This run uses the ASAP7 PDK with modified .lib files. The gates' delay, capacitance and power values were changed, so the results differ from those of the original ASAP7. The other PDK files (.lef, .gds, wire RC) are unchanged.

File: src/rtl/sram_arb_pkg.sv
// Shared types for the SRAM port arbiter.
//   arb_port_t : which requester owns an access (fetch or load/store).
//   arb_req_t  : one request as presented to the SRAM mux.
//   rr_pick    : round-robin winner between the two requesters.
package sram_arb_pkg;

  localparam int LEN_ADDR = 32;
  localparam int LEN_DATA = 64;
  localparam int LEN_STRB = LEN_DATA / 8;

  typedef enum logic {PORT_IF = 1'b0, PORT_D = 1'b1} arb_port_t;

  typedef struct packed {
    logic [LEN_ADDR-1:0] addr;
    logic [LEN_DATA-1:0] wdata;
    logic [LEN_STRB-1:0] wstrb;
  } arb_req_t;

  // On a conflict the port that did not win last time goes first.
  // With a single eligible port that port wins; with none the result is unused.
  function automatic arb_port_t rr_pick(logic elig_if, logic elig_d, arb_port_t last);
    if (elig_if && elig_d) begin
      return (last == PORT_D) ? PORT_IF : PORT_D;
    end else if (elig_d) begin
      return PORT_D;
    end else begin
      return PORT_IF;
    end
  endfunction

endpackage

File: src/rtl/sram_port_arbiter_if.sv
// Bundle of the fetch port, load/store port and SRAM macro signals.
//   slave  : the arbiter's view.
//   master : the view of the core side plus the SRAM macro.
// Handshake rule for every channel: a transfer happens in a cycle where valid
// and ready are both high; valid never waits for ready, while ready may depend
// combinationally on valid (and req_ready on resp_ready).
// The dbg_* signals expose the arbiter's internal state for observation.
interface sram_port_arbiter_if;
  import sram_arb_pkg::*;

  logic                if_req_valid;
  logic                if_req_ready;
  logic [LEN_ADDR-1:0] if_req_addr;
  logic                if_resp_valid;
  logic                if_resp_ready;
  logic [LEN_DATA-1:0] if_resp_data;

  logic                d_req_valid;
  logic                d_req_ready;
  logic [LEN_ADDR-1:0] d_req_addr;
  logic [LEN_DATA-1:0] d_req_wdata;
  logic [LEN_STRB-1:0] d_req_wstrb;
  logic                d_resp_valid;
  logic                d_resp_ready;
  logic [LEN_DATA-1:0] d_resp_data;

  logic [LEN_ADDR-1:0] sram_addra;
  logic [LEN_DATA-1:0] sram_dina;
  logic [LEN_STRB-1:0] sram_wea;
  logic                sram_ena;
  logic [LEN_DATA-1:0] sram_douta;

  arb_port_t           dbg_last_grant;
  logic                dbg_inflight_v;
  arb_port_t           dbg_inflight_port;

  modport slave (
    input  if_req_valid, if_req_addr, if_resp_ready,
    input  d_req_valid, d_req_addr, d_req_wdata, d_req_wstrb, d_resp_ready,
    input  sram_douta,
    output if_req_ready, if_resp_valid, if_resp_data,
    output d_req_ready, d_resp_valid, d_resp_data,
    output sram_addra, sram_dina, sram_wea, sram_ena,
    output dbg_last_grant, dbg_inflight_v, dbg_inflight_port
  );

  modport master (
    output if_req_valid, if_req_addr, if_resp_ready,
    output d_req_valid, d_req_addr, d_req_wdata, d_req_wstrb, d_resp_ready,
    output sram_douta,
    input  if_req_ready, if_resp_valid, if_resp_data,
    input  d_req_ready, d_resp_valid, d_resp_data,
    input  sram_addra, sram_dina, sram_wea, sram_ena,
    input  dbg_last_grant, dbg_inflight_v, dbg_inflight_port
  );

endinterface

File: src/rtl/sram_arb_resp_slot.sv
// One-entry response skid for one arbiter port.
//   hit        : this port owns the SRAM access issued last cycle.
//   douta      : SRAM read data (valid only while hit is high).
//   resp_ready : consumer accepts the response.
//   resp_valid / resp_data : response toward the consumer.
//   full       : skid holds an unconsumed word; the port must not be granted.
module sram_arb_resp_slot
  import sram_arb_pkg::*;
(
  input  logic                clk,
  input  logic                rst,
  input  logic                hit,
  input  logic [LEN_DATA-1:0] douta,
  input  logic                resp_ready,
  output logic                resp_valid,
  output logic [LEN_DATA-1:0] resp_data,
  output logic                full
);

  logic                full_q, full_d;
  logic [LEN_DATA-1:0] skid_q, skid_d;

  // douta only lives for one cycle, so a refused pass-through word is parked.
  // hit and full_q never coincide: the port is not granted while full.
  always_comb begin
    full_d = full_q;
    skid_d = skid_q;
    if (full_q) begin
      if (resp_ready) full_d = 1'b0;
    end else if (hit && !resp_ready) begin
      full_d = 1'b1;
      skid_d = douta;
    end
  end

  always_ff @(posedge clk or posedge rst) begin
    if (rst) begin
      full_q <= 1'b0;
      skid_q <= '0;
    end else begin
      full_q <= full_d;
      skid_q <= skid_d;
    end
  end

  assign resp_valid = full_q | hit;
  assign resp_data  = full_q ? skid_q : (hit ? douta : '0);
  assign full       = full_q;

endmodule

File: src/rtl/sram_port_arbiter.sv
// Shares one single-port byte-write SRAM between the fetch path (read-only)
// and the load/store path. Round-robin arbitration on conflict, one access per
// cycle, response one cycle after issue, one-entry skid per port.
//   clk, rst : clock and asynchronous active-high reset.
//   bus      : fetch/load-store request+response channels, SRAM macro pins,
//              and debug view of last_grant / in-flight tag.
module sram_port_arbiter
  import sram_arb_pkg::*;
(
  input  logic                 clk,
  input  logic                 rst,
  sram_port_arbiter_if.slave   bus
);

  arb_port_t last_grant_q, last_grant_d;
  logic      inflight_v_q, inflight_v_d;
  arb_port_t inflight_port_q, inflight_port_d;

  logic      if_full, d_full;
  logic      if_hit, d_hit;
  logic      elig_if, elig_d;
  logic      gnt_v;
  arb_port_t gnt_port;
  arb_req_t  if_req, d_req, win_req;

  assign if_hit = inflight_v_q && (inflight_port_q == PORT_IF);
  assign d_hit  = inflight_v_q && (inflight_port_q == PORT_D);

  // A port whose response is arriving now but is refused will need its skid,
  // so it cannot take a new access this cycle. Reset blocks every grant so
  // nothing reaches the SRAM while rst is high.
  assign elig_if = !rst && bus.if_req_valid && !if_full && !(if_hit && !bus.if_resp_ready);
  assign elig_d  = !rst && bus.d_req_valid  && !d_full  && !(d_hit  && !bus.d_resp_ready);

  assign gnt_v    = elig_if | elig_d;
  assign gnt_port = rr_pick(elig_if, elig_d, last_grant_q);

  always_comb begin
    if_req       = '0;
    if_req.addr  = bus.if_req_addr;
    d_req        = '0;
    d_req.addr   = bus.d_req_addr;
    d_req.wdata  = bus.d_req_wdata;
    d_req.wstrb  = bus.d_req_wstrb;
    win_req      = '0;
    if (gnt_v) win_req = (gnt_port == PORT_D) ? d_req : if_req;
  end

  assign bus.sram_ena     = gnt_v;
  assign bus.sram_addra   = win_req.addr;
  assign bus.sram_dina    = win_req.wdata;
  assign bus.sram_wea     = win_req.wstrb;
  assign bus.if_req_ready = gnt_v && (gnt_port == PORT_IF);
  assign bus.d_req_ready  = gnt_v && (gnt_port == PORT_D);

  always_comb begin
    inflight_v_d    = gnt_v;
    inflight_port_d = gnt_port;
    last_grant_d    = gnt_v ? gnt_port : last_grant_q;
  end

  // last_grant resets to D so the first conflict goes to fetch.
  always_ff @(posedge clk or posedge rst) begin
    if (rst) begin
      inflight_v_q    <= 1'b0;
      inflight_port_q <= PORT_IF;
      last_grant_q    <= PORT_D;
    end else begin
      inflight_v_q    <= inflight_v_d;
      inflight_port_q <= inflight_port_d;
      last_grant_q    <= last_grant_d;
    end
  end

  sram_arb_resp_slot u_if_slot (
    .clk        (clk),
    .rst        (rst),
    .hit        (if_hit),
    .douta      (bus.sram_douta),
    .resp_ready (bus.if_resp_ready),
    .resp_valid (bus.if_resp_valid),
    .resp_data  (bus.if_resp_data),
    .full       (if_full)
  );

  sram_arb_resp_slot u_d_slot (
    .clk        (clk),
    .rst        (rst),
    .hit        (d_hit),
    .douta      (bus.sram_douta),
    .resp_ready (bus.d_resp_ready),
    .resp_valid (bus.d_resp_valid),
    .resp_data  (bus.d_resp_data),
    .full       (d_full)
  );

  assign bus.dbg_last_grant    = last_grant_q;
  assign bus.dbg_inflight_v    = inflight_v_q;
  assign bus.dbg_inflight_port = inflight_port_q;

endmodule

File: src/flat_wrapper.sv
// flat-port wrapper written by rule: the top's interface ports become plain ports
module sram_port_arbiter_flat import sram_arb_pkg::*;
  (clk, rst, bus_if_req_valid, bus_if_req_addr, bus_if_resp_ready, bus_d_req_valid, bus_d_req_addr, bus_d_req_wdata, bus_d_req_wstrb, bus_d_resp_ready, bus_sram_douta, bus_if_req_ready, bus_if_resp_valid, bus_if_resp_data, bus_d_req_ready, bus_d_resp_valid, bus_d_resp_data, bus_sram_addra, bus_sram_dina, bus_sram_wea, bus_sram_ena, bus_dbg_last_grant, bus_dbg_inflight_v, bus_dbg_inflight_port);
  sram_port_arbiter_if bus_i ();
  input  logic clk;
  input  logic rst;
  input wire logic [$bits(bus_i.if_req_valid)-1:0] bus_if_req_valid;
  input wire logic [$bits(bus_i.if_req_addr)-1:0] bus_if_req_addr;
  input wire logic [$bits(bus_i.if_resp_ready)-1:0] bus_if_resp_ready;
  input wire logic [$bits(bus_i.d_req_valid)-1:0] bus_d_req_valid;
  input wire logic [$bits(bus_i.d_req_addr)-1:0] bus_d_req_addr;
  input wire logic [$bits(bus_i.d_req_wdata)-1:0] bus_d_req_wdata;
  input wire logic [$bits(bus_i.d_req_wstrb)-1:0] bus_d_req_wstrb;
  input wire logic [$bits(bus_i.d_resp_ready)-1:0] bus_d_resp_ready;
  input wire logic [$bits(bus_i.sram_douta)-1:0] bus_sram_douta;
  output wire logic [$bits(bus_i.if_req_ready)-1:0] bus_if_req_ready;
  output wire logic [$bits(bus_i.if_resp_valid)-1:0] bus_if_resp_valid;
  output wire logic [$bits(bus_i.if_resp_data)-1:0] bus_if_resp_data;
  output wire logic [$bits(bus_i.d_req_ready)-1:0] bus_d_req_ready;
  output wire logic [$bits(bus_i.d_resp_valid)-1:0] bus_d_resp_valid;
  output wire logic [$bits(bus_i.d_resp_data)-1:0] bus_d_resp_data;
  output wire logic [$bits(bus_i.sram_addra)-1:0] bus_sram_addra;
  output wire logic [$bits(bus_i.sram_dina)-1:0] bus_sram_dina;
  output wire logic [$bits(bus_i.sram_wea)-1:0] bus_sram_wea;
  output wire logic [$bits(bus_i.sram_ena)-1:0] bus_sram_ena;
  output wire logic [$bits(bus_i.dbg_last_grant)-1:0] bus_dbg_last_grant;
  output wire logic [$bits(bus_i.dbg_inflight_v)-1:0] bus_dbg_inflight_v;
  output wire logic [$bits(bus_i.dbg_inflight_port)-1:0] bus_dbg_inflight_port;
  assign bus_i.if_req_valid = bus_if_req_valid;
  assign bus_i.if_req_addr = bus_if_req_addr;
  assign bus_i.if_resp_ready = bus_if_resp_ready;
  assign bus_i.d_req_valid = bus_d_req_valid;
  assign bus_i.d_req_addr = bus_d_req_addr;
  assign bus_i.d_req_wdata = bus_d_req_wdata;
  assign bus_i.d_req_wstrb = bus_d_req_wstrb;
  assign bus_i.d_resp_ready = bus_d_resp_ready;
  assign bus_i.sram_douta = bus_sram_douta;
  assign bus_if_req_ready = bus_i.if_req_ready;
  assign bus_if_resp_valid = bus_i.if_resp_valid;
  assign bus_if_resp_data = bus_i.if_resp_data;
  assign bus_d_req_ready = bus_i.d_req_ready;
  assign bus_d_resp_valid = bus_i.d_resp_valid;
  assign bus_d_resp_data = bus_i.d_resp_data;
  assign bus_sram_addra = bus_i.sram_addra;
  assign bus_sram_dina = bus_i.sram_dina;
  assign bus_sram_wea = bus_i.sram_wea;
  assign bus_sram_ena = bus_i.sram_ena;
  assign bus_dbg_last_grant = bus_i.dbg_last_grant;
  assign bus_dbg_inflight_v = bus_i.dbg_inflight_v;
  assign bus_dbg_inflight_port = bus_i.dbg_inflight_port;
  sram_port_arbiter u_core (.clk(clk), .rst(rst), .bus(bus_i));
endmodule
File: config.mk
export PLATFORM = asap7
export DESIGN_NAME = sram_port_arbiter_flat
export DESIGN_NICKNAME = d
export VERILOG_FILES = /design/src/rtl/sram_arb_pkg.sv /design/src/rtl/sram_port_arbiter_if.sv /design/src/rtl/sram_arb_resp_slot.sv /design/src/rtl/sram_port_arbiter.sv /design/src/flat_wrapper.sv
export SDC_FILE = /design/constraint.sdc
export NUM_CORES = 1
export LEC_CHECK = 0
export CORE_UTILIZATION = 59
export CORNER = WC
export DETAILED_ROUTE_END_ITERATION = 7
export DONT_BUFFER_PORTS = 1
export HOLD_SLACK_MARGIN = 6.0
export PLACE_DENSITY = 0.77
export SLEW_MARGIN = 40
export SYNTH_ARGS = -nofsm -noshare
export SYNTH_HDL_FRONTEND = slang
export SYNTH_SLANG_ARGS = --single-unit
export WC_NLDM_LIB_FILES = /design/modified/asap7sc7p5t_AO_RVT_SS_nldm_211120.lib /design/modified/asap7sc7p5t_INVBUF_RVT_SS_nldm_220122.lib /design/modified/asap7sc7p5t_OA_RVT_SS_nldm_211120.lib /design/modified/asap7sc7p5t_SIMPLE_RVT_SS_nldm_211120.lib /design/modified/asap7sc7p5t_SEQ_RVT_SS_nldm_220123.lib
File: constraint.sdc
# times in ps, capacitances in fF
create_clock -name clk -period 970 [get_ports clk]
set_input_delay 0 -clock clk [delete_from_list [all_inputs] [get_ports clk]]
set_output_delay 0 -clock clk [all_outputs]
set_load 5 [all_outputs]
File: asap7_excerpts/config.mk
# Excerpt of asap7/config.mk
# The design's config.mk overrides what is set with ?=.
export DONT_USE_CELLS          = *x1p*_ASAP7* *xp*_ASAP7*
export DONT_USE_CELLS          += SDF* ICG*
export PLACE_DENSITY ?= 0.60
export MIN_ROUTING_LAYER       ?= M2
export MIN_CLK_ROUTING_LAYER   ?= M4
export MAX_ROUTING_LAYER       ?= M7
File: asap7_excerpts/tech.lef
# Excerpt of asap7/lef/asap7_tech_1x_201209.lef
LAYER M1
  TYPE ROUTING ;
  DIRECTION VERTICAL ;
  PITCH 0.036 ;
  WIDTH 0.018 ;
END M1
LAYER M2
  TYPE ROUTING ;
  DIRECTION HORIZONTAL ;
  WIDTH 0.018 ;
  PITCH 0.045 0.036 ;
END M2
LAYER M3
  TYPE ROUTING ;
  DIRECTION VERTICAL ;
  PITCH 0.036 ;
  WIDTH 0.018 ;
END M3
LAYER M4
  TYPE ROUTING ;
  DIRECTION HORIZONTAL ;
  PITCH 0.048 ;
  WIDTH 0.024 ;
END M4
LAYER M5
  TYPE ROUTING ;
  DIRECTION VERTICAL ;
  PITCH 0.048 ;
  WIDTH 0.024 ;
END M5
LAYER M6
  TYPE ROUTING ;
  DIRECTION HORIZONTAL ;
  PITCH 0.064 ;
  WIDTH 0.032 ;
END M6
LAYER M7
  TYPE ROUTING ;
  DIRECTION VERTICAL ;
  PITCH 0.064 ;
  WIDTH 0.032 ;
  TYPE ROUTING ;
  DIRECTION VERTICAL ;
END M7
# Excerpt of asap7/lef/asap7sc7p5t_28_R_1x_220121a.lef
SITE asap7sc7p5t
  CLASS CORE ;
  SIZE 0.054 BY 0.270 ;
END asap7sc7p5t
File: asap7_excerpts/setRC.tcl
# Excerpt of asap7/setRC.tcl
# kohm/um and fF/um, for estimates until the routed wires are extracted.
set_layer_rc -layer M2 -resistance 4.62311E-02 -capacitance 1.84542E-01
set_layer_rc -layer M3 -resistance 3.63251E-02 -capacitance 1.53955E-01
set_layer_rc -layer M4 -resistance 2.03083E-02 -capacitance 1.89434E-01
set_layer_rc -layer M5 -resistance 1.93005E-02 -capacitance 1.71593E-01
set_layer_rc -layer M6 -resistance 1.18619E-02 -capacitance 1.76146E-01
set_layer_rc -layer M7 -resistance 1.25311E-02 -capacitance 1.47030E-01
set_wire_rc -signal -resistance 3.23151E-02 -capacitance 1.73323E-01
set_wire_rc -clock -resistance 5.13971E-02 -capacitance 1.44549E-01
File: asap7_excerpts/modified/cells.lib
/* Modified .lib (not the original ASAP7 values) */
/* Excerpt of the modified library that the flow read. Cells: for some kinds of gate, the type with
   the most total area after synthesis (run 1). Some cells of the worst setup path after synthesis
   (run 1) are included. Some of that path's arcs have their delay table, with only the index points
   near the path's slews and loads. Of an arc's conditions, only those that set its delay on the
   path are kept. Further tables are examples, with their first few index points only. Units and
   nominal conditions, the same in each file, are given once. Other cells, attributes and tables are
   omitted. */
/* /design/modified/asap7sc7p5t_AO_RVT_SS_nldm_211120.lib (modified) */
library (asap7sc7p5t_AO_RVT_SS_nldm_211120) {
  delay_model : table_lookup;
  capacitive_load_unit (1,ff);
  leakage_power_unit : "1pW";
  time_unit : "1ps";
  voltage_unit : "1V";
  nom_voltage : 0.63;
  lu_table_template (delay_template_7x7_x1) {
    variable_1 : input_net_transition;
    variable_2 : total_output_net_capacitance;
  }
  power_lut_template (power_template_7x7_x1) {
    variable_1 : input_transition_time;
    variable_2 : total_output_net_capacitance;
  }
  cell (AO22x1_ASAP7_75t_R) {
    area : 0.13122;
    leakage_power () {
      value : 2657.81;
    }
    pin (Y) {
      direction : output;
      function : "(A1 * A2) + (B1 * B2)";
      max_capacitance : 46.08;
      timing () {
        related_pin : "A1";
        timing_sense : positive_unate;
        timing_type : combinational;
        cell_rise (delay_template_7x7_x1) {
          index_1 ("5, 10");
          index_2 ("0.72, 1.44");
          values ( \
            "27.9062, 33.1039", \
            "29.1481, 34.3453" \
          );
        }
      }
      internal_power () {
        related_pin : "B2";
        when : "(!A1 * !A2 * B1)";
        rise_power (power_template_7x7_x1) {
          index_1 ("5, 10");
          index_2 ("0.72, 1.44, 2.88");
          values ( \
            "0.0428633, 0.0444622, 0.0458463", \
            "0.0420537, 0.0435547, 0.0449612" \
          );
        }
      }
    }
    pin (A1) {
      direction : input;
      capacitance : 0.451639;
    }
    pin (A2) {
      direction : input;
      capacitance : 0.494883;
    }
    pin (B1) {
      direction : input;
      capacitance : 0.480753;
    }
    pin (B2) {
      direction : input;
      capacitance : 0.513995;
    }
  }
}
/* /design/modified/asap7sc7p5t_INVBUF_RVT_SS_nldm_220122.lib (modified) */
library (asap7sc7p5t_INVBUF_RVT_SS_nldm_211120) {
  lu_table_template (delay_template_7x7_x1) {
    variable_1 : input_net_transition;
    variable_2 : total_output_net_capacitance;
  }
  cell (BUFx2_ASAP7_75t_R) {
    area : 0.0729;
    leakage_power () {
      value : 3903.81;
    }
    pin (Y) {
      direction : output;
      function : "A";
      max_capacitance : 92.16;
    }
    pin (A) {
      direction : input;
      capacitance : 0.6078;
    }
  }
  cell (BUFx3_ASAP7_75t_R) {
    area : 0.08748;
    pin (Y) {
      direction : output;
      function : "A";
      max_capacitance : 92.16;
      timing () {
        related_pin : "A";
        timing_sense : positive_unate;
        timing_type : combinational;
        cell_fall (delay_template_7x7_x1) {
          index_1 ("20, 40");
          index_2 ("2.88, 5.76, 11.52");
          values ( \
            "35.4849, 41.4782, 52.079", \
            "42.8275, 48.8434, 59.4398" \
          );
        }
      }
    }
    pin (A) {
      direction : input;
      capacitance : 0.705248;
    }
  }
  cell (INVx1_ASAP7_75t_R) {
    area : 0.04374;
    leakage_power () {
      value : 954.663;
    }
    pin (Y) {
      direction : output;
      function : "!A";
      max_capacitance : 46.08;
    }
    pin (A) {
      direction : input;
      capacitance : 0.491951;
    }
  }
  cell (INVx3_ASAP7_75t_R) {
    area : 0.0729;
    pin (Y) {
      direction : output;
      function : "!A";
      max_capacitance : 92.16;
      timing () {
        related_pin : "A";
        timing_sense : negative_unate;
        timing_type : combinational;
        cell_fall (delay_template_7x7_x1) {
          index_1 ("80, 160");
          index_2 ("2.88, 5.76, 11.52");
          values ( \
            "25.7654, 35.2934, 48.9335", \
            "34.918, 48.2635, 67.5796" \
          );
        }
      }
    }
    pin (A) {
      direction : input;
      capacitance : 1.39584;
    }
  }
}
/* /design/modified/asap7sc7p5t_OA_RVT_SS_nldm_211120.lib (modified) */
library (asap7sc7p5t_OA_RVT_SS_nldm_211120) {
  lu_table_template (delay_template_7x7_x1) {
    variable_1 : input_net_transition;
    variable_2 : total_output_net_capacitance;
  }
  power_lut_template (power_template_7x7_x1) {
    variable_1 : input_transition_time;
    variable_2 : total_output_net_capacitance;
  }
  cell (OA21x2_ASAP7_75t_R) {
    area : 0.10206;
    leakage_power () {
      value : 3169.51;
    }
    pin (Y) {
      direction : output;
      function : "(A1 * B) + (A2 * B)";
      max_capacitance : 92.16;
      timing () {
        related_pin : "B";
        timing_sense : positive_unate;
        timing_type : combinational;
        when : "(A1 * !A2)";
        cell_rise (delay_template_7x7_x1) {
          index_1 ("20, 40");
          index_2 ("1.44, 2.88");
          values ( \
            "39.1142, 45.5453", \
            "44.6081, 51.0355" \
          );
        }
      }
      internal_power () {
        related_pin : "B";
        when : "(!A1 * A2)";
        rise_power (power_template_7x7_x1) {
          index_1 ("5, 10");
          index_2 ("1.44, 2.88, 5.76");
          values ( \
            "0.086722, 0.0905316, 0.094081", \
            "0.0855086, 0.0891841, 0.0927946" \
          );
        }
      }
    }
    pin (A1) {
      direction : input;
      capacitance : 0.559175;
    }
    pin (A2) {
      direction : input;
      capacitance : 0.591787;
    }
    pin (B) {
      direction : input;
      capacitance : 0.579453;
    }
  }
}
/* /design/modified/asap7sc7p5t_SIMPLE_RVT_SS_nldm_211120.lib (modified) */
library (asap7sc7p5t_SIMPLE_RVT_SS_nldm_211120) {
  lu_table_template (delay_template_7x7_x1) {
    variable_1 : input_net_transition;
    variable_2 : total_output_net_capacitance;
  }
  cell (AND2x2_ASAP7_75t_R) {
    area : 0.08748;
    leakage_power () {
      value : 2303.63;
    }
    pin (Y) {
      direction : output;
      function : "(A * B)";
      max_capacitance : 92.16;
      timing () {
        related_pin : "A";
        timing_sense : positive_unate;
        timing_type : combinational;
        cell_rise (delay_template_7x7_x1) {
          index_1 ("5, 10");
          index_2 ("1.44, 2.88");
          values ( \
            "23.2319, 27.8902", \
            "24.4026, 29.0586" \
          );
        }
      }
    }
    pin (A) {
      direction : input;
      capacitance : 0.528045;
    }
    pin (B) {
      direction : input;
      capacitance : 0.578658;
    }
  }
  cell (NAND2x1_ASAP7_75t_R) {
    area : 0.08748;
    leakage_power () {
      value : 1427.86;
    }
    pin (Y) {
      direction : output;
      function : "(!A) + (!B)";
      max_capacitance : 46.08;
      timing () {
        related_pin : "B";
        timing_sense : negative_unate;
        timing_type : combinational;
        cell_rise (delay_template_7x7_x1) {
          index_1 ("10, 20, 40");
          index_2 ("0.72, 1.44, 2.88");
          values ( \
            "10.6104, 14.3741, 21.5558", \
            "13.3365, 16.963, 24.2188", \
            "17.5602, 22.3347, 29.8091" \
          );
        }
      }
    }
    pin (A) {
      direction : input;
      capacitance : 0.813911;
    }
    pin (B) {
      direction : input;
      capacitance : 0.813511;
    }
  }
  cell (NOR2x1_ASAP7_75t_R) {
    area : 0.08748;
    leakage_power () {
      value : 2813.26;
    }
    pin (Y) {
      direction : output;
      function : "(!A * !B)";
      max_capacitance : 46.08;
      timing () {
        related_pin : "A";
        timing_sense : negative_unate;
        timing_type : combinational;
        cell_rise (delay_template_7x7_x1) {
          index_1 ("5, 10");
          index_2 ("0.72, 1.44, 2.88");
          values ( \
            "16.1759, 21.57, 32.2405", \
            "18.0691, 23.5032, 34.2176" \
          );
        }
      }
    }
    pin (A) {
      direction : input;
      capacitance : 1.14705;
    }
    pin (B) {
      direction : input;
      capacitance : 1.1659;
    }
  }
  cell (OR4x1_ASAP7_75t_R) {
    area : 0.10206;
    leakage_power () {
      value : 1879.97;
    }
    pin (Y) {
      direction : output;
      function : "(A) + (B) + (C) + (D)";
      max_capacitance : 46.08;
      timing () {
        related_pin : "C";
        timing_sense : positive_unate;
        timing_type : combinational;
        cell_fall (delay_template_7x7_x1) {
          index_1 ("20, 40, 80, 160");
          index_2 ("0.72, 1.44");
          values ( \
            "71.0277, 78.6592", \
            "75.2109, 82.8364", \
            "82.9626, 90.7137", \
            "93.7192, 101.832" \
          );
        }
      }
    }
    pin (A) {
      direction : input;
      capacitance : 0.659246;
    }
    pin (B) {
      direction : input;
      capacitance : 0.606757;
    }
    pin (C) {
      direction : input;
      capacitance : 0.601965;
    }
    pin (D) {
      direction : input;
      capacitance : 0.624686;
    }
  }
  cell (TIEHIx1_ASAP7_75t_R) {
    area : 0.04374;
    leakage_power () {
      value : 1.92977;
    }
    pin (H) {
      direction : output;
      function : "1";
    }
  }
}
/* /design/modified/asap7sc7p5t_SEQ_RVT_SS_nldm_220123.lib (modified) */
library (asap7sc7p5t_SEQ_RVT_SS_nldm_220123) {
  lu_table_template (delay_template_7x7) {
    variable_1 : input_net_transition;
    variable_2 : total_output_net_capacitance;
  }
  power_lut_template (passive_power_template_7x1) {
    variable_1 : input_transition_time;
  }
  cell (DFFASRHQNx1_ASAP7_75t_R) {
    area : 0.37908;
    leakage_power () {
      value : 5966.54;
    }
    pin (QN) {
      direction : output;
      function : "IQN";
      max_capacitance : 46.08;
      timing () {
        related_pin : "CLK";
        timing_sense : non_unate;
        timing_type : rising_edge;
        cell_rise (delay_template_7x7) {
          index_1 ("5, 10");
          index_2 ("2.88, 5.76");
          values ( \
            "122.251, 150.367", \
            "124.585, 152.701" \
          );
        }
      }
    }
    pin (CLK) {
      direction : input;
      capacitance : 0.468701;
      internal_power () {
        when : "(!D * !RESETN * !SETN * !QN)";
        rise_power (passive_power_template_7x1) {
          index_1 ("5, 10, 20");
          values ( \
            "0.112502, 0.111669, 0.110349" \
          );
        }
      }
    }
    pin (D) {
      direction : input;
      capacitance : 0.570036;
    }
    pin (RESETN) {
      direction : input;
      capacitance : 0.760347;
    }
    pin (SETN) {
      direction : input;
      capacitance : 1.10852;
    }
    ff (IQN,IQNN) {
      clear : "!SETN";
      clocked_on : "CLK";
      next_state : "!D";
      preset : "!RESETN";
    }
  }
}
The following results are with the modified .lib, not the original.
## Cells and area after synthesis (run 1), for the excerpt's cell types

Cells by type:

| cell | number | area of all instances (um^2) |
|---|---|---|
| DFFASRHQNx1 | 133 | 50.418 |
| OA21x2 | 129 | 13.166 |
| AO22x1 | 96 | 12.597 |
| NAND2x1 | 131 | 11.460 |
| AND2x2 | 74 | 6.474 |
| NOR2x1 | 65 | 5.686 |
| BUFx2 | 49 | 3.572 |
| INVx1 | 70 | 3.062 |
| BUFx3 | 14 | 1.225 |
| OR4x1 | 2 | 0.204 |
| INVx3 | 1 | 0.073 |
| TIEHIx1 | 1 | 0.044 |
| types not in the excerpt (8) | 83 | 7.727 |
| total | 848 | 115.707 |

## Slew, load and delay along the worst setup path after synthesis (run 1)

OpenSTA, ideal clock, no wires.

| start of the path | value |
|---|---|
| kind | register -> register |
| clock arrival at the launching flip-flop | 0.0 ps |

Arc by arc:

| cell | arc | transitions | input slew (ps) | fanout | load capacitance (fF) | arc delay (ps) | output arrival (ps) |
|---|---|---|---|---|---|---|---|
| DFFASRHQNx1 | CLK to QN | rise to rise | 0.0 | 6 | 5.66 | 147.0 | 147.0 |
| INVx3 | A to Y | rise to fall | 125.3 | 4 | 6.80 | 45.7 | 192.7 |
| OR4x1 | C to Y | fall to fall | 50.0 | 2 | 1.41 | 84.5 | 277.2 |
| BUFx3 | A to Y | fall to fall | 37.9 | 10 | 9.21 | 54.4 | 331.6 |
| BUFx3 | A to Y | fall to fall | 39.9 | 10 | 7.24 | 51.5 | 383.2 |
| NAND2x1 | B to Y | fall to rise | 33.3 | 1 | 0.58 | 15.3 | 398.5 |
| OA21x2 | B to Y | rise to rise | 22.4 | 1 | 0.57 | 35.9 | 434.4 |

| at the end point | value |
|---|---|
| arrival time | 434.4 ps |
| required time | 926.5 ps |
| setup slack | 492.1 ps |

The following results are with the modified .lib, not the original.
==> impl_metrics.env, run 1 <==
export IMPL_post_route_cell_area_um2=165
export IMPL_drv_slew=0
export IMPL_layout_cells_most_common_list="BUFx2 (471), DFFASRHQNx1 (133), TIEHIx1 (133)"
export IMPL_yosys_register_bits=133
export IMPL_clock_sink_count=133
export IMPL_worst_ep_required_time_ps=970
export IMPL_power_leakage_nw=3110
export IMPL_max_freq_ghz=1.39
export IMPL_hold_path_startpoint="bus_sram_douta[3]"
export IMPL_core_area_um2=192
export IMPL_synth_yosys_seq_area_share_pct=43.6
export IMPL_number_of_cells_on_the_worst_hold_path=6
export IMPL_diodes=0
export IMPL_floorplan_die_area_um2=256
export IMPL_initial_utilization_pct=60.3
export IMPL_buffer_ports_inserted=0
export IMPL_clkLatencyLatePin_ps=143
export IMPL_gp_congestion=0.615
export IMPL_clk_buf_depth=2
export IMPL_cts_hold_buffers=216
export IMPL_setup_reg_to_reg_worst_slack_ps=354
export IMPL_finalPower_mw=0.480
export IMPL_tritoncts="built"
export IMPL_num_vias=12100
export IMPL_dpl_cell_area_um2=125
export IMPL_share_of_the_clock_period_used_by_the_worst_path_pct=73.9
export IMPL_h_tree_depth=4
export IMPL_globalRoute_totalOverflow=0
export IMPL_final_common_cell="BUFx2"
export IMPL_kind_of_end_point_of_the_critical_path="output pin"
export IMPL_max_cap_violations=0
export IMPL_synth_top_area_share_pct=43.6
export IMPL_layout_min_cycle_time_ps=717
export IMPL_fin_setup_tns_ps=0
export IMPL_clkSlewWorstSetupHoldPaths_ps=27
export IMPL_areaGrowthSynthToFinish_pct=42.7
export IMPL_die_h_um=16.0
export IMPL_setup_repair_bufs_after_cts=0
export IMPL_cp_start_kind="flip-flop"
export IMPL_finalWirelength_mm=4.87
export IMPL_die_x_um=16.0
export IMPL_tritonroute_pass_1_iters=4
export IMPL_finish_utilization_pct=86.1
export IMPL_setup_worst_path_class="flip-flop to output pin"
export IMPL_hold_path_class="input pin to flip-flop"
export IMPL_ctsRootBufferMaster="BUFx4"
export IMPL_r2r_start="u_core.bus.dbg_inflight_port"
export IMPL_power_density_cell_area_nw_per_um2=2900
export IMPL_slew_at_the_pin_closest_to_its_max_slew_limit_ps=144
export IMPL_outcome="finished, final reports clean"
export IMPL_initialDrtViolationCount=369
export IMPL_maximum_number_of_pins_on_one_net_before_global_route_repair=91
export IMPL_nets=1638
export IMPL_num_io_pins=446
export IMPL_floorplan_rows=51
export IMPL_min_to="u_core.u_d_slot.skid_q[3]"
export IMPL_setup_violations=0
export IMPL_routedWlPerCell_um=3.15
export IMPL_synth_top_cells_by_area="DFFASRHQNx1 (44%), OA21x2 (11%), AO22x1 (11%)"
export IMPL_avgViaCountPerCell=7.84
export IMPL_drive_gt1_share_pct=51.3
export IMPL_vias_in_the_first_global_route=9274
export IMPL_synthesis_yosys_warnings=1
export IMPL_area_sequential_um2=50.4
export IMPL_worstPathMaxFanout=16
export IMPL_post_synth_inst_count=848
export IMPL_post_place_cells=1041
export IMPL_cts_buffers_inserted=17
export IMPL_reg_to_reg_endpoint="u_core.u_if_slot.skid_q[27]"
export IMPL_route_detailed_drc=0
export IMPL_netlist_top_cell_by_area="DFFASRHQNx1"
export IMPL_global_route_wire_length_before_repair_mm=5.58
export IMPL_syn_avg_cell_area_um2=0.136
export IMPL_finalHoldViolations=0
export IMPL_synthDistinctLibCells=20
export IMPL_grt_use_total_pct=17.5
export IMPL_power_ir_vdd_worst_v=0.00119
export IMPL_dpl_wire_length_mm=2.66
export IMPL_stdcell_count=1547
export IMPL_synthesis_area_um2=116
export IMPL_fillers=542
export IMPL_critPathArrivalTime_ps=717
export IMPL_path_depth_of_the_worst_reg2reg_path=8
export IMPL_multi_input_comb_area_um2=56.5
export IMPL_setup_repair_after_global_routing_missed_its_margin="no"
export IMPL_route_antenna_remaining_nets=0
export IMPL_clock_skew_final_ps=8.63
export IMPL_worst_slew_margin_rel_pct=55.1
[Yosys cell counts (all sizes together)]
cell / count
AND2: 74
AND3: 4
AO21: 66
AO22: 96
BUF: 70
DFFASRHQN: 133
INV: 71
NAND2: 131
NOR2: 65
NOR3: 2
OA21: 129
OA22: 1
OAI21: 1
OR3: 2
OR4: 2
TIEHI: 1
[stage by stage]
| step | setup slack, ps | hold WS (ps) |
|---|---|---|
| after CTS | 263 | -139 |
| after floorplan | 58.0 | 5.57 |
| after detailed placement | 396 | 8.40 |
| after global routing | 237 | 5.61 |
| final | 253 | 11.5 |
| after global placement | 336 | 6.88 |
[worst max-delay path, stage by stage (launching register included)]
cell         delay [ps]
DFFASRHQNx1         157
INVx1                95
AND3x1               55
OA21x2               47
BUFx4f               47
BUFx4f               55
BUFx4f               55
AND2x2               50
[metal layers]
layer / GRT usage, % / wire (µm)
M7: 0 / 0
M6: 0.196 / 8
M5: 8.66 / 424
M4: 13.9 / 1050
M3: 33.0 / 2310
M2: 31.6 / 1080
[sequential cells by signal, indices dropped and copies added, names as in the netlist]
signal and flops:
u_core.bus.dbg_last_grant 1, u_core.bus.dbg_inflight_v 1, u_core.u_d_slot.skid_q 64, u_core.bus.dbg_inflight_port 1, u_core.u_if_slot.skid_q 64, u_core.u_d_slot.full 1
u_core.u_if_slot.full 1
[final cells by class]
type	count	area share, %
multi-input combinational	573	34.2
sequential	133	30.5
timing repair buffer	503	24.9
tie	133	3.52
clock buffer	17	2.04
inverter	71	1.93
tap	102	1.80
clock inverter	15	1.06
[worst max-delay path by stage]
| stage | start | endpoint | slack (ps) | depth (start not counted) |
|---|---|---|---|---|
| 6_report | u_core.bus.dbg_inflight_v | bus_sram_dina[56] | 253 | 7 |
| 5_1_grt | u_core.bus.dbg_inflight_v | bus_sram_dina[57] | 237 | 7 |
| 4_1_cts | u_core.bus.dbg_inflight_v | bus_sram_dina[57] | 263 | 7 |
| 3_5_place_dp | u_core.u_if_slot.full | u_core.u_if_slot.skid_q[24] | 396 | 7 |
| 3_3_place_gp | u_core.bus.dbg_inflight_v | bus_sram_addra[12] | 336 | 5 |
| 2_1_floorplan | rst | u_core.bus.dbg_last_grant | 58 | 1 |
[cell families (layout without fill, tap and decap cells)]
logic type      Yosys count  after routing  share of synthesized area (%)
flops                   133            133                           43.6
simple gates            280            280                           21.3
other cells               1            133                         0.0378
compound gates          293            293                           27.5
buf+inv                 141            606                           7.59
[power by group]
| part | internal, mW | total, mW | switching, mW | leakage [nW] |
|---|---|---|---|---|
| Sequential | 0.0959 | 0.133 | 0.0362 | 538 |
| Clock | 0.0542 | 0.117 | 0.0622 | 180 |
| Combinational | 0.0930 | 0.230 | 0.135 | 2390 |
| Total | 0.243 | 0.480 | 0.233 | 3110 |
Note: power is estimated with default switching activity, not from simulation.
==> run 2: changes to the inputs <==
Settings changed: ABC_AREA set to 1, CORE_UTILIZATION 59 to 58, PLACE_DENSITY 0.77 to 0.79.
Clock period 970 ps to 618 ps, I/O delays scaled along.
The following results are with the modified .lib, not the original.
==> impl_metrics.env, run 2 <==
export IMPL_power_ir_vdd_worst_v=0.00267
export IMPL_synth_comb_area_leader="simple AND/OR/NAND/NOR gates"
export IMPL_netlist_top_cell_by_area="DFFASRHQNx1"
export IMPL_max_freq_ghz=1.63
export IMPL_areaGrowthSynthToFinish_pct=39.4
export IMPL_drv_slew=0
export IMPL_setup_worst_path_class="flip-flop to output pin"
export IMPL_min_to="u_core.u_if_slot.skid_q[30]"
export IMPL_setup_violations=0
export IMPL_hold_path_startpoint="bus_sram_douta[30]"
export IMPL_r2r_start="u_core.u_if_slot.full"
export IMPL_final_common_cell="BUFx2"
export IMPL_clock_sink_count=133
export IMPL_global_route_usage_m2_pct=31.1
export IMPL_route_antenna_remaining_nets=0
export IMPL_syn_avg_cell_area_um2=0.122
export IMPL_clkLatencyLatePin_ps=144
export IMPL_synth_compound_gate_area_share_pct=19.0
export IMPL_multi_input_comb_area_um2=70.2
export IMPL_synth_ff_type="DFFASRHQNx1"
export IMPL_nets=1985
export IMPL_m3_usage_pct=34.3
export IMPL_top_regs="u_core.u_d_slot.skid_q: 64 flops, u_core.u_if_slot.skid_q: 64 flops"
export IMPL_floorplan_rows=57
export IMPL_ctsRootBufferMaster="BUFx4"
export IMPL_outcome="finished, final reports clean"
export IMPL_finish_utilization_pct=81.4
export IMPL_cpPeakStageDelay_ps=150
export IMPL_gr_usage_m4_pct=8.98
export IMPL_synthesis_area_um2=139
export IMPL_worst_ep_required_time_ps=618
export IMPL_yosys_area_share_adder_pct=0
export IMPL_yosys_register_bits=133
export IMPL_global_route_wire_length_before_repair_mm=6.31
export IMPL_crit_chain="NAND2x1, INVx3, BUFx5, BUFx12f, BUFx12f, AND3x1, AO21x1"
export IMPL_slew_at_the_pin_closest_to_its_max_slew_limit_ps=187
export IMPL_setup_reg_to_reg_worst_slack_ps=23
export IMPL_synth_xor_area_share_pct=0
export IMPL_reg_to_reg_endpoint="u_core.u_if_slot.skid_q[58]"
export IMPL_maximum_number_of_pins_on_one_net_before_global_route_repair=83
export IMPL_num_vias=14200
export IMPL_core_area_um2=238
export IMPL_dpl_wire_length_mm=2.86
export IMPL_area_sequential_um2=50.4
export IMPL_globalRoute_totalOverflow=0
export IMPL_post_synth_inst_count=1139
export IMPL_initialDrtViolationCount=377
export IMPL_buffer_ports_inserted=0
export IMPL_cp_slowest_cell="DFFASRHQNx1"
export IMPL_die_x_um=17.5
export IMPL_power_leakage_nw=3670
export IMPL_die_h_um=17.5
export IMPL_finalHoldViolations=0
export IMPL_cp_start_kind="flip-flop"
export IMPL_route_detailed_drc=0
export IMPL_avgViaCountPerCell=7.46
export IMPL_floorplan_die_area_um2=305
export IMPL_routedWlPerCell_um=2.82
export IMPL_layout_min_cycle_time_ps=613
export IMPL_number_of_cells_on_the_worst_hold_path=8
export IMPL_finalWirelength_mm=5.37
export IMPL_fillers=759
export IMPL_num_io_pins=446
export IMPL_vias_in_the_first_global_route=11300
export IMPL_critical_path_top_cell_by_count="BUFx12f"
export IMPL_max_cap_violations=0
export IMPL_synth_top_area_share_pct=36.3
export IMPL_h_tree_depth=4
export IMPL_hold_path_class="input pin to flip-flop"
export IMPL_power_density_cell_area_nw_per_um2=3950
export IMPL_path_depth_of_the_worst_reg2reg_path=10
export IMPL_clock_skew_final_ps=9.60
export IMPL_tritoncts="built"
export IMPL_layout_cells_most_common_list="BUFx2 (543), NAND2x1 (241), INVx1 (189)"
export IMPL_initial_utilization_pct=58.4
export IMPL_finalPower_mw=0.765
export IMPL_share_of_flip_flops_with_an_asynchronous_set_or_reset_after_synthesis_pct=100
export IMPL_kind_of_end_point_of_the_critical_path="output pin"
export IMPL_synth_yosys_seq_area_share_pct=36.3
export IMPL_synth_most_common_cell="NAND2x1"
export IMPL_grt_busiest_layer="M3"
export IMPL_gp_congestion=0.659
export IMPL_synth_top_cells_by_count="NAND2x1 (241), INVx1 (191), DFFASRHQNx1 (133)"
export IMPL_synthDistinctLibCells=21
export IMPL_synthesis_yosys_warnings=1
export IMPL_post_synth_and_or_nand_nor_area_fraction_pct=31.6
export IMPL_diodes=0
export IMPL_share_of_the_clock_period_used_by_the_worst_path_pct=99.2
export IMPL_cts_buffers_inserted=17
export IMPL_synth_top_cells_by_area="DFFASRHQNx1 (36%), NAND2x1 (15%), OAI21x1 (11%)"
export IMPL_critPathArrivalTime_ps=613
export IMPL_clkSlewWorstSetupHoldPaths_ps=31
export IMPL_worst_slew_margin_rel_pct=41.4
export IMPL_drive_gt1_share_pct=37.4
export IMPL_tritonroute_pass_1_iters=4
export IMPL_grt_use_total_pct=16.6
export IMPL_clk_buf_depth=2
export IMPL_worstPathMaxFanout=29
==> run 2: cell count changes in the layout (fill, tap and decap cells not counted), sizes merged, moves of 71 or more <==
| cell | change |
|---|---|
| NAND2 | +139 |
| INV | +138 |
| OA21 | -129 |
| OAI21 | +127 |
| AO22 | -96 |
| BUF | +79 |
| AND2 | -71 |
==> run 2: stage by stage <==
| stage | cell area (µm²) | cells | TNS, ps | worst slack (ps) | hold WS [ps] |
|---|---|---|---|---|---|
| floorplan | 145 | 1271 | 0 | 145 | 1.87 |
| global placement | 142 | 1314 | 0 | 94.6 | 1.29 |
| detailed placement | 143 | 1316 | 0 | 87.5 | 2.84 |
| CTS | 169 | 1622 | 0 | 4.25 | -151 |
| global route | 194 | 1906 | -1.68 | -1.31 | 12.9 |
| finish | 194 | 1906 | 0 | 5.01 | 19.1 |
==> run 2: report_power, final <==
part	total (mW)	internal (mW)	switching [mW]
combinational	0.364	0.126	0.235
clock	0.191	0.0868	0.104
sequential	0.210	0.150	0.0603
==> run 2: worst max-delay path by stage <==
stage	slack, ps	start	end
2_1_floorplan	145	rst	u_core.bus.dbg_inflight_port
3_5_place_dp	87	u_core.u_if_slot.full	bus_if_resp_data[61]
5_1_grt	-1	u_core.u_if_slot.full	bus_sram_dina[27]
6_report	5	u_core.bus.dbg_inflight_port	bus_if_resp_data[62]
4_1_cts	4	u_core.u_if_slot.full	bus_if_resp_data[61]
3_3_place_gp	95	u_core.u_if_slot.full	bus_if_resp_data[61]
==> run 2: repair_timing <==
item,4_1_cts,5_1_grt
gates cloned,0,0
hold buffers,272,267
setup buffers,2,1
hold endpoints to repair,266,136
setup endpoints to repair,90,65
==> run 2: cell families (layout without fill, tap and decap cells) <==
family	Yosys count	in the layout
AO/OA/AOI/OAI	258	258
buffers and inverters	307	828
flip-flops	133	133
other	1	133
AND/OR/NAND/NOR	440	440
==> run 2: final cells by class <==
cell class	count	area share (%)
clock buffers	17	1.74
clock inverters	15	1.54
inverters	214	5.14
multi-input cells	698	36.3
flip-flops and latches	133	26.0
well taps	114	1.72
tie cells	133	3.01
repair buffers	582	24.6
==> run 2: routing by layer <==
metal | up-vias | wire length [µm]
M1 | 4755 | -
M2 | 7113 | 1230
M3 | 1909 | 2670
M4 | 435 | 954
M5 | 6 | 504
M6 | 2 | 2
M7 | - | 3
==> run 2: critical path, delay by kind of cell, from the launching register on <==
| family | cells | cell delay (ps) |
|---|---|---|
| buffers and inverters | 4 | 162 |
| flip-flops | 1 | 150 |
| AND/OR/NAND/NOR | 2 | 74 |
| AO/OA/AOI/OAI | 1 | 52 |
==> run 3: changes to the inputs <==
--- a/config.mk
+++ b/config.mk
@@ -8,3 +8,3 @@
 export ABC_AREA = 1
-export CORE_UTILIZATION = 58
+export CORE_UTILIZATION = 59
 export CORNER = WC
@@ -13,3 +13,3 @@
 export HOLD_SLACK_MARGIN = 6.0
-export PLACE_DENSITY = 0.79
+export PLACE_DENSITY = 0.8
 export SLEW_MARGIN = 40
@@ -17,2 +17,4 @@
 export SYNTH_HDL_FRONTEND = slang
+export SYNTH_HIERARCHICAL = 1
+export SYNTH_MINIMUM_KEEP_SIZE = 0
 export SYNTH_SLANG_ARGS = --single-unit
==> constraint.sdc (replaced) <==
# times in ps, capacitances in fF
create_clock -name clk -period 618 [get_ports clk]
set_input_delay 123.6 -clock clk [delete_from_list [all_inputs] [get_ports clk]]
set_output_delay 123.6 -clock clk [all_outputs]
set_load 5 [all_outputs]
The following results are with the modified .lib, not the original.
==> impl_metrics.env, run 3 <==
export IMPL_layout_cells_most_common_list="NAND2x1 (385), INVx1 (263), BUFx2 (211)"
export IMPL_post_route_worst_setup_slack_ps=-55.1
export IMPL_power_leakage_nw=3710
export IMPL_m4_layer_wire_length_in_the_routed_design_um=689
export IMPL_power_ir_vdd_worst_v=0.00191
export IMPL_stdcell_count=1889
export IMPL_clock_sink_count=133
export IMPL_seq_power_share_pct=21.5
export IMPL_synth_most_common_cell="NAND2x1"
export IMPL_post_place_cells=1607
export IMPL_power_switching_fraction_pct=52.7
export IMPL_grt_use_total_pct=14.9
export IMPL_setup_violations=225
export IMPL_die_h_um=19.3
export IMPL_critPathArrivalTime_ps=549
export IMPL_p_int_mw=0.337
export IMPL_clk_buf_depth=2
export IMPL_vias_in_the_first_global_route=12100
export IMPL_maximum_number_of_pins_on_one_net_before_global_route_repair=67
export IMPL_max_cap_violations=0
export IMPL_drive_gt1_share_pct=31.9
export IMPL_gp_congestion=0.675
export IMPL_layout_min_cycle_time_ps=673
export IMPL_netlist_top_cell_by_area="DFFASRHQNx1"
export IMPL_synth_top_area_share_pct=28.6
export IMPL_m2_length_mm=1.39
export IMPL_route_detailed_drc=0
export IMPL_ctsRootBufferMaster="BUFx4"
export IMPL_synth_top_cells_by_count="NAND2x1 (413), INVx1 (323), NAND3x1 (164)"
export IMPL_power_density_cell_area_nw_per_um2=3410
export IMPL_finish_utilization_pct=72.1
export IMPL_synthesis_area_um2=176
export IMPL_worstPathMaxFanout=12
export IMPL_tritoncts="built"
export IMPL_hold_path_class="input pin to flip-flop"
export IMPL_fin_setup_tns_ps=-6966
export IMPL_synth_ff_type="DFFASRHQNx1"
export IMPL_buffer_ports_inserted=0
export IMPL_num_vias=13000
export IMPL_num_io_pins=446
export IMPL_synth_yosys_seq_area_share_pct=28.6
export IMPL_switching_power_mw=0.380
export IMPL_clock_skew_final_ps=9.17
export IMPL_share_of_the_clock_period_used_by_the_worst_path_pct=109
export IMPL_setup_worst_path_start="u_core/bus.dbg_inflight_port"
export IMPL_h_tree_depth=4
export IMPL_areaGrowthSynthToFinish_pct=20.0
export IMPL_max_freq_ghz=1.49
export IMPL_failed_checks="setup timing"
export IMPL_r2r_start="u_core/bus.dbg_inflight_v"
export IMPL_cp_start_kind="flip-flop"
export IMPL_synthesis_yosys_warnings=35
export IMPL_kind_of_end_point_of_the_critical_path="output pin"
export IMPL_clkLatencyLatePin_ps=143
export IMPL_synth_top_cells_by_area="DFFASRHQNx1 (29%), NAND2x1 (21%), NAND3x1 (15%)"
export IMPL_drv_slew=0
export IMPL_pre_cts_slack_ps=56.4
export IMPL_route_antenna_remaining_nets=0
export IMPL_dpl_wire_length_mm=3.14
export IMPL_crit_chain="BUFx3, NOR2x2, NAND2x1, NAND2x1, INVx2, NAND2x2, BUFx6f, INVx11, BUFx6f, NAND2x1, INVx3"
export IMPL_worst_ep_required_time_ps=494
export IMPL_global_route_wire_length_before_repair_mm=6.82
export IMPL_floorplan_rows=63
export IMPL_clock_share_of_power_pct=24.3
export IMPL_syn_avg_cell_area_um2=0.126
export IMPL_final_common_cell="NAND2x1"
export IMPL_routedWlPerCell_um=2.52
export IMPL_diodes=0
export IMPL_tritonroute_pass_1_iters=4
export IMPL_die_x_um=19.3
export IMPL_worst_slew_margin_rel_pct=39.4
export IMPL_clkSlewWorstSetupHoldPaths_ps=27
export IMPL_floorplan_die_area_um2=372
export IMPL_cts_buffers_inserted=17
export IMPL_cpPeakStageDelay_ps=111
export IMPL_share_of_flip_flops_with_an_asynchronous_set_or_reset_after_synthesis_pct=100
export IMPL_nets=1957
export IMPL_setup_repair_after_global_routing_missed_its_margin="yes"
export IMPL_globalRoute_totalOverflow=0
export IMPL_core_area_um2=293
export IMPL_initialDrtViolationCount=203
export IMPL_yosys_register_bits=133
export IMPL_cp_slowest_cell="DFFASRHQNx1"
export IMPL_slew_at_the_pin_closest_to_its_max_slew_limit_ps=194
export IMPL_finalHoldViolations=0
export IMPL_post_synth_inst_count=1398
export IMPL_outcome="finished, violations left"
export IMPL_finalWirelength_mm=4.76
export IMPL_finalPower_mw=0.721
export IMPL_hold_path_startpoint="bus_if_resp_ready"
export IMPL_avgViaCountPerCell=6.87
export IMPL_top_regs="u_core/u_d_slot/skid_q: 64 flops, u_core/u_if_slot/skid_q: 64 flops"
export IMPL_synthDistinctLibCells=20
export IMPL_setup_worst_path_class="flip-flop to output pin"
export IMPL_p_comb_share_pct=54.3
export IMPL_route_m3_wl_mm=2.38
export IMPL_critical_path_top_cell_by_count="NAND2x1"
export IMPL_initial_utilization_pct=60.1
-- run 3: cell types whose count changed in the layout (fill, tap and decap cells not counted), sizes merged, moves of 64 or more --
cell / previous run / this run
AND4: 64 / 0
AO21: 129 / 0
INV: 223 / 368
BUF: 599 / 299
NAND2: 270 / 529
AND3: 64 / 0
NAND3: 37 / 166
-- run 3: path summary, 6_finish.rpt --
path / endpoint / slack [ps] / cells past startpoint
max: bus_sram_dina[29] / -55 / 11
min: u_core/bus.dbg_last_grant / 15 / 5
max reg2reg: u_core/u_if_slot/skid_q[43] / 60 / 11
min reg2reg: u_core/u_d_slot/skid_q[21] / 110 / 3
max in group asynchronous: u_core/u_d_slot/skid_q[34] / 445 / 5
min in group asynchronous: u_core/u_if_slot/skid_q[53] / 18 / 3
-- run 3: worst max-delay path: cells and delay by family (launching register included) --
kind,cells,cell delay [ps]
buf+inv,6,181
simple gates,5,108
flops,1,111
-- run 3: cells by family (layout without fill, tap and decap cells) --
| logic type | count (synthesis) | in the layout | share of synthesized area [%] |
|---|---|---|---|
| compound gates | 131 | 131 | 8.66 |
| buf+inv | 433 | 667 | 17.1 |
| flops | 133 | 133 | 28.6 |
| other cells | 3 | 133 | 0.0745 |
| simple gates | 698 | 699 | 45.5 |
-- run 3: per-layer routing --
metal | up-vias | GRT usage, % | part of all wire (%)
M4 | 287 | 8.05 | 14
M6 | 0 | 0 | 0
M5 | 2 | 5.44 | 6.3
M7 | - | 0 | 0
M3 | 1201 | 31.3 | 50
M2 | 6850 | 28.2 | 29
M1 | 4631 | - | -
-- run 3: power groups by stage --
stage / combinational [mW] / clock (mW) / sequential [mW]
2_1_floorplan: 0.323 / 0 / 0.155
3_3_place_gp: 0.330 / 0 / 0.156
3_5_place_dp: 0.335 / 0 / 0.156
4_1_cts: 0.370 / 0.176 / 0.154
5_1_grt: 0.408 / 0.182 / 0.157
6_report: 0.391 / 0.175 / 0.155
-- run 3: repair_timing --
action,CTS,global route
setup buffers,12,14
endpoints found under the hold margin,195,11
hold buffers,188,9
pin swaps,11,28
cloned,11,12
resized for setup,137,134
setup endpoints to repair,237,235
-- run 3: layout make-up --
class,count,area [µm²]
Clock buffer,17,3.37
Tie cell,133,5.82
Multi-Input combinational cell,830,98.2
Timing Repair Buffer,282,29.9
Tap cell,126,3.67
Fill cell,1276,81.6
Sequential cell,133,50.4
Inverter,350,18.3
Timing Repair inverter,4,0.510
Clock inverter,14,1.27
-- run 3: through the flow --
stage / hold WS (ps) / area (µm²)
2_1_floorplan: 91.9 / 182
3_3_place_gp: 97.5 / 176
3_5_place_dp: 97.3 / 177
4_1_cts: 6.33 / 201
5_1_grt: 8.93 / 211
6_report: 14.5 / 211
